**src/rtl/mem_arbiter.sv**
```systemverilog
// ---------------------------------------------------------------------------
// mem_arbiter
//
// Shares one single-port SRAM (1-cycle read latency) between an instruction
// fetch port and a data load/store port. At most one access is granted per
// cycle. Arbitration is round-robin, and fetch wins the first tie after reset.
// Each port has a small response FIFO. A port is only granted when its
// response is guaranteed a slot. Responses come back in grant order, with a
// minimum latency of 2 cycles. Writes return an acknowledge carrying data 0.
//
// Ports
//   clk, rst                     clock, asynchronous active-high reset
//   f_req_*  (valid/ready/addr)  fetch read requests
//   f_rsp_*  (valid/ready/data)  fetch responses
//   d_req_*  (valid/ready/we/addr/wdata)  data read/write requests
//   d_rsp_*  (valid/ready/data)  data responses (write ack data = 0)
//   sram_*   (we/addr/wdata/rdata)        SRAM port, word addressed
// ---------------------------------------------------------------------------

package C;
    localparam int XLEN = 32;
endpackage

module mem_arbiter #(
    parameter int ADDR_WIDTH = 20,
    parameter int XLEN       = C::XLEN,
    parameter int RSP_DEPTH  = 2        // 1 or 2 only
) (
    input  logic                  clk,
    input  logic                  rst,

    input  logic                  f_req_valid,
    output logic                  f_req_ready,
    input  logic [XLEN-1:0]       f_req_addr,
    output logic                  f_rsp_valid,
    input  logic                  f_rsp_ready,
    output logic [31:0]           f_rsp_data,

    input  logic                  d_req_valid,
    output logic                  d_req_ready,
    input  logic                  d_req_we,
    input  logic [XLEN-1:0]       d_req_addr,
    input  logic [31:0]           d_req_wdata,
    output logic                  d_rsp_valid,
    input  logic                  d_rsp_ready,
    output logic [31:0]           d_rsp_data,

    output logic                  sram_we,
    output logic [ADDR_WIDTH-1:0] sram_addr,
    output logic [31:0]           sram_wdata,
    input  logic [31:0]           sram_rdata
);

    // Port index 0 = fetch, 1 = data throughout.
    localparam logic [1:0] DEPTH_W = 2'(RSP_DEPTH);

    // In-flight access: granted last cycle, its SRAM data is valid this cycle.
    logic tag_vld_q, tag_vld_d;
    logic tag_port_q, tag_port_d;
    logic tag_we_q, tag_we_d;

    // 1: data port wins the next tie; 0: fetch wins.
    logic prio_d_q, prio_d_d;

    // SRAM address and write data hold their last value between grants.
    logic [ADDR_WIDTH-1:0] sram_addr_q, sram_addr_d;
    logic [31:0]           sram_wdata_q, sram_wdata_d;

    // Response FIFOs: [port][slot]. Slot 1 is unused when RSP_DEPTH == 1.
    logic [1:0][1:0][31:0] fifo_q, fifo_d;
    logic [1:0][1:0]       cnt_q, cnt_d;
    logic [1:0]            rd_q, rd_d;

    logic [1:0]       rsp_valid, rsp_ready, push, pop, elig, wr_idx;
    logic [1:0][1:0]  occ;
    logic [31:0]      push_data;
    logic             f_can, d_can, grant_f, grant_d, grant;

    // Only word-address bits reach the SRAM; the rest alias by design.
    logic unused_addr_bits;
    assign unused_addr_bits = ^{f_req_addr, d_req_addr};

    // Occupancy and eligibility per port
    always_comb begin
        rsp_ready = {d_rsp_ready, f_rsp_ready};
        rsp_valid = '0;
        push      = '0;
        pop       = '0;
        occ       = '0;
        elig      = '0;
        for (int p = 0; p < 2; p++) begin
            rsp_valid[p] = (cnt_q[p] != 2'd0);
            pop[p]       = rsp_valid[p] && rsp_ready[p];
            // The in-flight access for this port lands in its FIFO at the
            // end of this cycle, so it counts toward occupancy now.
            push[p]      = tag_vld_q && (tag_port_q == 1'(p));
            occ[p]       = cnt_q[p] + {1'b0, push[p]};
            // A full port may still be granted when it pops this cycle:
            // the slot freed now is refilled two edges later at the earliest.
            elig[p]      = (occ[p] < DEPTH_W) || ((occ[p] == DEPTH_W) && pop[p]);
        end
    end

    // Round-robin grant
    always_comb begin
        f_can   = !rst && f_req_valid && elig[0];
        d_can   = !rst && d_req_valid && elig[1];
        grant_f = f_can && (!d_can || !prio_d_q);
        grant_d = d_can && !grant_f;
        grant   = grant_f || grant_d;

        prio_d_d = prio_d_q;
        if (grant_f)      prio_d_d = 1'b1;
        else if (grant_d) prio_d_d = 1'b0;

        tag_vld_d  = grant;
        tag_port_d = grant_d;
        tag_we_d   = grant_d && d_req_we;
    end

    assign f_req_ready = grant_f;
    assign d_req_ready = grant_d;

    // SRAM drive
    always_comb begin
        sram_addr_d  = sram_addr_q;
        sram_wdata_d = sram_wdata_q;
        if (grant_d) begin
            sram_addr_d  = d_req_addr[ADDR_WIDTH+1:2];
            sram_wdata_d = d_req_wdata;
        end else if (grant_f) begin
            sram_addr_d  = f_req_addr[ADDR_WIDTH+1:2];
            sram_wdata_d = d_req_wdata;
        end
    end

    assign sram_we    = grant_d && d_req_we;
    assign sram_addr  = sram_addr_d;
    assign sram_wdata = sram_wdata_d;

    // Response FIFOs
    always_comb begin
        fifo_d    = fifo_q;
        cnt_d     = cnt_q;
        rd_d      = rd_q;
        wr_idx    = '0;
        push_data = tag_we_q ? 32'd0 : sram_rdata;
        for (int p = 0; p < 2; p++) begin
            // When full, the write slot is the one being popped, which keeps
            // order on a simultaneous push+pop.
            wr_idx[p] = (RSP_DEPTH == 1) ? 1'b0 : (rd_q[p] ^ cnt_q[p][0]);
            if (push[p]) fifo_d[p][wr_idx[p]] = push_data;
            if (pop[p])  rd_d[p] = (RSP_DEPTH == 1) ? 1'b0 : ~rd_q[p];
            if (push[p] && !pop[p])      cnt_d[p] = cnt_q[p] + 2'd1;
            else if (!push[p] && pop[p]) cnt_d[p] = cnt_q[p] - 2'd1;
        end
    end

    assign f_rsp_valid = rsp_valid[0];
    assign f_rsp_data  = fifo_q[0][rd_q[0]];
    assign d_rsp_valid = rsp_valid[1];
    assign d_rsp_data  = fifo_q[1][rd_q[1]];

    always_ff @(posedge clk or posedge rst) begin
        if (rst) begin
            tag_vld_q    <= 1'b0;
            tag_port_q   <= 1'b0;
            tag_we_q     <= 1'b0;
            prio_d_q     <= 1'b0;
            sram_addr_q  <= '0;
            sram_wdata_q <= '0;
            fifo_q       <= '0;
            cnt_q        <= '0;
            rd_q         <= '0;
        end else begin
            tag_vld_q    <= tag_vld_d;
            tag_port_q   <= tag_port_d;
            tag_we_q     <= tag_we_d;
            prio_d_q     <= prio_d_d;
            sram_addr_q  <= sram_addr_d;
            sram_wdata_q <= sram_wdata_d;
            fifo_q       <= fifo_d;
            cnt_q        <= cnt_d;
            rd_q         <= rd_d;
        end
    end

endmodule

```
**config.mk**
```make
export PLATFORM = ihp-sg13g2
export DESIGN_NAME = mem_arbiter
export DESIGN_NICKNAME = d
export VERILOG_FILES = /design/src/rtl/mem_arbiter.sv
export SDC_FILE = /design/constraint.sdc
export NUM_CORES = 1
export LEC_CHECK = 0
export BUFFER_PORTS_ARGS = -buffer_cell sg13g2_buf_2
export CAP_MARGIN = 40
export CELL_PAD_IN_SITES_DETAIL_PLACEMENT = 0
export CELL_PAD_IN_SITES_GLOBAL_PLACEMENT = 1
export CORE_MARGIN = 17
export CORE_UTILIZATION = 47
export DETAILED_ROUTE_END_ITERATION = 12
export GPL_TIMING_DRIVEN = 1
export PLACE_DENSITY_LB_ADDON = 0.1
export REMOVE_ABC_BUFFERS = 1
export SLEW_MARGIN = 20
export SYNTH_ARGS = -nofsm -noshare
export SYNTH_HDL_FRONTEND = slang
export SYNTH_SLANG_ARGS = --single-unit
```
**constraint.sdc**
```tcl
create_clock -name clk -period 9.6 [get_ports clk]
set_input_delay 0.96 -clock clk [delete_from_list [all_inputs] [get_ports clk]]
set_output_delay 0.96 -clock clk [all_outputs]
set_load 0.005 [all_outputs]
```
==> run metrics, run 1 <==
status finished, violations left; violations in the final reports max-fanout violations; DRC viols 0; Routed Wire Length between 30,000 and 40,000 um; Top Ports around 260; Slowest cell on crit path buf_1; setup TNS 0 ns; RSZ-0062 raised after global routing no; clock share of power a little under a quarter; worst hold margin 0.315 ns; Layout Area Growth over Synthesis 23.8%; most used flip-flop cell after synthesis dfrbpq_1; cells along the critical path buf_2, nand2b_1, nor2_1, a221oi_1, nor2_2, buf_1, buf_1, buf_1, buf_1, mux2_1, buf_2; Final Util 59.5%; synthesized flop and latch total 190; Vias/cell between 6 and 7; Int Pwr 0.00249 W; post-DP HPWL around 25,000 um; DRT antenna net count 0; Peak VDD IR approximately 0.0017 V; r2r setup slk between 7 and 8 ns; I/O Buffers approximately 230; fin nets 1,077; gp weighted congestion ~0.64; placeable core region 32,100 um2; Flop pwr share 51.4%; crit path launch d_rsp_ready; CP Launch Type input port; Synth warnings 1; total iterations of the first detailed-routing run 4; final hold violation count 0; routed len/inst 33.3 um; GR Overflow Total 0; relative slew slack 81.1%; Tap Cells 0; crit path max fanout 8; CP Data Arrival Time 2.78 ns; Setup CP Type input port to output pin; cell count after placement 891; cell count of the worst reg-to-reg path 9; Final period util between 30% and 40%; DR WL Metal3 ~15,000 um; hold depth 1; initial core utilization between 40% and 50%; Net Switching roughly 0.00065 W; achievable clock frequency 268 MHz; Buf/Inv on CP 6; DR WL Metal4 ~140 um; r2r endpoint sram_wdata_q[17]$_DFF_PP0_; share of the synthesized area in the top cell type approximately three fifths; pre-CTS WS roughly 6 ns; Worst Hold End fifo_q[16]$_DFFE_PP0P_; worst reg2reg path startpoint tag_vld_q$_DFF_PP0_; Clock Sinks 190; GRT Total Usage 9.09%; clk buf depth 3; Static Leak between 900 and 1000 nW; largest net degree at the start of global routing 17; first-pass GRT wire length around 48,000 um; initial detailed-routing violation count between 200 and 250; Seq/Total Area, Yosys 60.4%; vias in the first global route 6,652; CP top delay family buffers and inverters; Die Y around 220 um; final worst path period need between 3 and 4 ns; share of cells above drive strength 1 between 30% and 40%; CTS clock-pin slew for the worst setup and hold paths 0.03 ns; Post-CTS Setup Inserts 0; Inserted Clock Buffers 49; TritonCTS clock tree built; CP required 8.64 ns; initial antenna violation count 0; combinational power share around 25%; # setup viols final 0; Mapped Area approximately 15,000 um2; cts-stage hold buffer count 0; switching share of power around a fifth; leading area contributor after synthesis dfrbpq_1; die width between 200 and 250 um; Hold Crit Class register to register; worst clock skew ~0.012 ns; CP Capture Type output pin; hold path start fifo_q[16]$_DFFE_PP0P_; Post-synth top cells mux2_1 (225), dfrbpq_1 (190), inv_1 (43), nor2b_1 (35), a221oi_1 (24); Avg Inst Size Synth between 20 and 25 um2; Clock Latency Late Sink 0.38 ns; Metal2 Wirelength 15,800 um; row cnt 47; Clock Tree Root buf_8; via count 5,663; Slew Viols, Final 0; PnR worst setup slack about 5.9 ns; Yosys cell types 22; H-Tree Depth 5; Max-cap violations 0; top-count cell post-synth mux2_1; pwr dens 165 nW/um2; CP peak stage delay roughly 0.25 ns; Post-CTS Resized 0; Antenna Cells 0; Die ar. 46,300 um2; Post-Syn Instances between 600 and 700; fin cells 942; max-fanout violation count 1; cell mode on critical path buf_1; Worst-Margin Slew between 0.4 and 0.5 ns; largest cells by area after synthesis dfrbpq_1 (60%), mux2_1 (26%), a221oi_1 (2.3%)
[placed cells by master, fill, tap and decap left out]
cell type,count
buf_2,231
mux2_1,225
dfrbpq_1,190
buf_1,76
inv_1,45
nor2b_1,35
buf_8,33
a221oi_1,24
nor3_1,20
buf_16,16
nor2_1,9
xnor2_1,6
nand2b_1,5
nand2_1,5
nand3_1,4
o21ai_1,3
nor2b_2,3
a21oi_1,3
or2_1,3
and2_1,3
nand2_2,1
nand3b_1,1
nor2_2,1
[state kept, by name, summed over array words and instances (netlist names)]
| register | count |
|---|---|
| fifo_q | 128 |
| sram_wdata_q | 32 |
| sram_addr_q | 20 |
| cnt_q | 4 |
| rd_q | 2 |
| prio_d_q | 1 |
| tag_port_q | 1 |
| tag_vld_q | 1 |
| tag_we_q | 1 |
[power by group through the flow]
stage	combinational (W)	sequential [W]	clock [W]
after floorplan	0.000483	0.00162	0
after global placement	0.000802	0.00161	0
after detailed placement	0.000811	0.00162	0
after CTS	0.000817	0.00162	0.000738
after global routing	0.000869	0.00164	0.000772
final	0.000796	0.00162	0.000729
[metal layers]
layer / global-route usage (%) / share of wire, % / up-vias
Metal3: 16.0 / 49 / 27
Metal1: - / - / 2964
Metal5: 0 / 0 / -
Metal2: 20.7 / 50 / 2672
Metal4: 0 / 0.43 / 0
[how the worst max path moves through the flow]
stage	end	slack, ns	cells past startpoint
after global routing	sram_wdata[17]	5.70	11
after detailed placement	sram_wdata[22]	5.87	11
after floorplan	sram_wdata[0]	3.12	5
after global placement	sram_wdata[17]	5.92	11
final	sram_wdata[17]	5.86	11
after CTS	sram_wdata[17]	5.85	11
[layout make-up]
type / count / area, um2
Clock buffer: 49 / 1500
Fill cell: 1564 / 13000
Sequential cell: 190 / 9310
Timing Repair Buffer: 307 / 2650
Inverter: 43 / 234
Multi-Input combinational cell: 351 / 5380
Clock inverter: 2 / 10.9
[metrics by stage]
stage | area [um2] | total power (W)
global route | 19100 | 0.00328
CTS | 19100 | 0.00317
global placement | 17600 | 0.00241
finish | 19100 | 0.00314
detailed placement | 17600 | 0.00243
floorplan | 14900 | 0.00211
[kinds of logic (layout without fill, tap and decap cells)]
kind of cell,count (synthesis),after routing,synth area share [%]
and+or+nand+nor,90,90,5.25
AOI/OAI and AO/OA,30,30,2.61
DFF,190,190,60.4
xor gates and xnor gates,6,6,0.565
buffers and inverters,86,401,4.74
muxes,225,225,26.5
[worst reg2reg max path: stages, from the launching register on]
cell	delay [ns]
dfrbpq_1	0.21
nor2b_2	0.16
mux2_1	0.19
a221oi_1	0.27
nor2_2	0.09
buf_1	0.20
buf_1	0.20
buf_1	0.21
buf_1	0.22
mux2_1	0.19
Power figures use the tool's default switching activity.
==> run 2, diff against run 1 <==
- CORE_UTILIZATION: 47 -> 44
- clock period: 9.6 -> 3.9 ns (I/O delays scaled with it)
==> run 2 against run 1 <==
  * The flow still finishes with violations (max-fanout violations)
  * First-iteration DRC count rose by 39%
  * Sequential share of layout area rose by 0.056 points
  * Combinational power rose by 140%
  * Sequential cell count unchanged
  * Cell count is 0.32% lower
  * Setup slack got worse by 4.7 ns
  * Via count up 0.51%
  * Hold slack lost 0.12 ns
  * Critical path depth is 3 lower
  * Global-route usage fell by 0.55 points
  * Largest power group unchanged
==> run metrics, run 2 (synthesized netlist as in run 1, its figures left out) <==
share of cells above drive strength 1 30.4%; Post-CTS Resized 0; Layout Area Growth over Synthesis 23.6%; initial antenna violation count 0; Antenna Cells 0; violations in the final reports max-fanout violations; Vias/cell 6.06; Peak VDD IR around 0.0035 V; via count ~5,700; Final Util between 50% and 60%; GR Overflow Total 0; most common cell after layout, fill and taps aside buf_2; placeable core region roughly 35,000 um2; CP Capture Type output pin; r2r setup slk around 1.9 ns; worst hold margin ~0.20 ns; first-pass GRT wire length ~48,000 um; storage element area between 9000 and 10,000 um2; Multi-input gate area roughly 5400 um2; achievable clock frequency approximately 360 MHz; cell count after placement 888; Routed Wire Length 31,500 um; largest net degree at the start of global routing 17; RSZ-0062 raised after global routing no; Inserted Clock Buffers 49; Tap Cells 0; Static Leak 1120 nW; routed len/inst around 34 um; CTS clock-pin slew for the worst setup and hold paths roughly 0.030 ns; Clock Latency Late Sink approximately 0.37 ns; pwr dens roughly 410 nW/um2; setup TNS 0 ns; clk buf depth 3; fin nets 1,074; Hold Crit Class input port to register; Final period util ~70%; Worst-Margin Slew approximately 0.56 ns; CP Data Arrival Time 2.37 ns; max-fanout violation count 1; Setup CP Type register to output pin; Top reg by flops fifo_q; crit path max fanout 8; final hold violation count 0; pre-CTS WS around 1.4 ns; PnR worst setup slack roughly 1.1 ns; Clock Tree Root buf_8; initial core utilization 44.6%; H-Tree Depth 5; CP required around 3.5 ns; gp weighted congestion between 0.6 and 0.7; GRT Total Usage 8.54%; Max-cap violations 0; total iterations of the first detailed-routing run 4; DRT antenna net count 0; final worst path period need around 2.8 ns; cts-stage hold buffer count 0; row cnt 49; die width about 220 um; worst clock skew between 0.006 and 0.007 ns; max reg flops about 130; Largest regs fifo_q: 128 flops, sram_wdata_q: 32 flops, sram_addr_q: 20 flops; Top Ports around 260; DRC viols 0; post-DP HPWL ~25,000 um; TritonCTS clock tree built; status finished, violations left; Die ar. around 49,000 um2; Die Y between 200 and 250 um; commonest non-fill, non-tap cells in the layout buf_2 (231), mux2_1 (225), dfrbpq_1 (190); initial detailed-routing violation count ~280; fin cells roughly 940; relative slew slack between 70% and 80%; # setup viols final 0; Filler cells 1,779; CP Launch Type register; Post-CTS Setup Inserts 0; Slew Viols, Final 0; vias in the first global route around 6,700; Clock Sinks 190; I/O Buffers about 230
-- run 2: metrics by stage --
stage | area (um2) | total power, W
after floorplan | 14900 | 0.00518
after global placement | 17500 | 0.00594
after detailed placement | 17500 | 0.00599
after CTS | 19100 | 0.00782
after global routing | 19100 | 0.00808
final | 19100 | 0.00773
-- run 2: worst paths after layout --
| check | start | endpoint | cells past startpoint |
|---|---|---|---|
| setup / recovery | tag_vld_q$_DFF_PP0_ | sram_wdata[29] | 8 |
| hold / removal | d_req_we | tag_we_q$_DFF_PP0_ | 2 |
| setup reg to reg | tag_vld_q$_DFF_PP0_ | sram_wdata_q[29]$_DFF_PP0_ | 7 |
| hold reg to reg | fifo_q[90]$_DFFE_PP0P_ | fifo_q[90]$_DFFE_PP0P_ | 1 |
| max in group asynchronous | rst | fifo_q[4]$_DFFE_PP0P_ | 7 |
| min in group asynchronous | rst | cnt_q[0]$_DFFE_PP0P_ | 3 |
-- run 2: final cells by class --
| type | count | area share [%] |
|---|---|---|
| Clock buffer | 49 | 7.89 |
| Timing Repair Buffer | 304 | 13.8 |
| Clock inverter | 2 | 0.0571 |
| Inverter | 43 | 1.23 |
| Multi-Input combinational cell | 351 | 28.2 |
| Sequential cell | 190 | 48.8 |
-- run 2: where the power goes --
part	switching (W)	total, W	internal (W)
Clock	0.000584	0.00180	0.00122
Combinational	0.000751	0.00195	0.00120
Sequential	0.000258	0.00398	0.00372
Total	0.00159	0.00773	0.00614
-- run 2: critical path: stages (launching register included) --
cell and delay (ns):
dfrbpq_1 0.21, nor2b_2 0.16, mux2_1 0.19, a221oi_1 0.49
nor2_2 0.23, buf_1 0.22, buf_1 0.22, mux2_1 0.19
buf_2 0.09
-- run 2: metal layers --
layer   wire, um  part of all wire [%]  vias to the layer above  GRT usage [%]
Metal5        85                  0.27                        -              0
Metal4       185                  0.59                        7         0.0449
Metal3     16000                    51                       41           15.7
Metal2     15200                    48                     2676           18.6
Metal1         -                     -                     2968              -
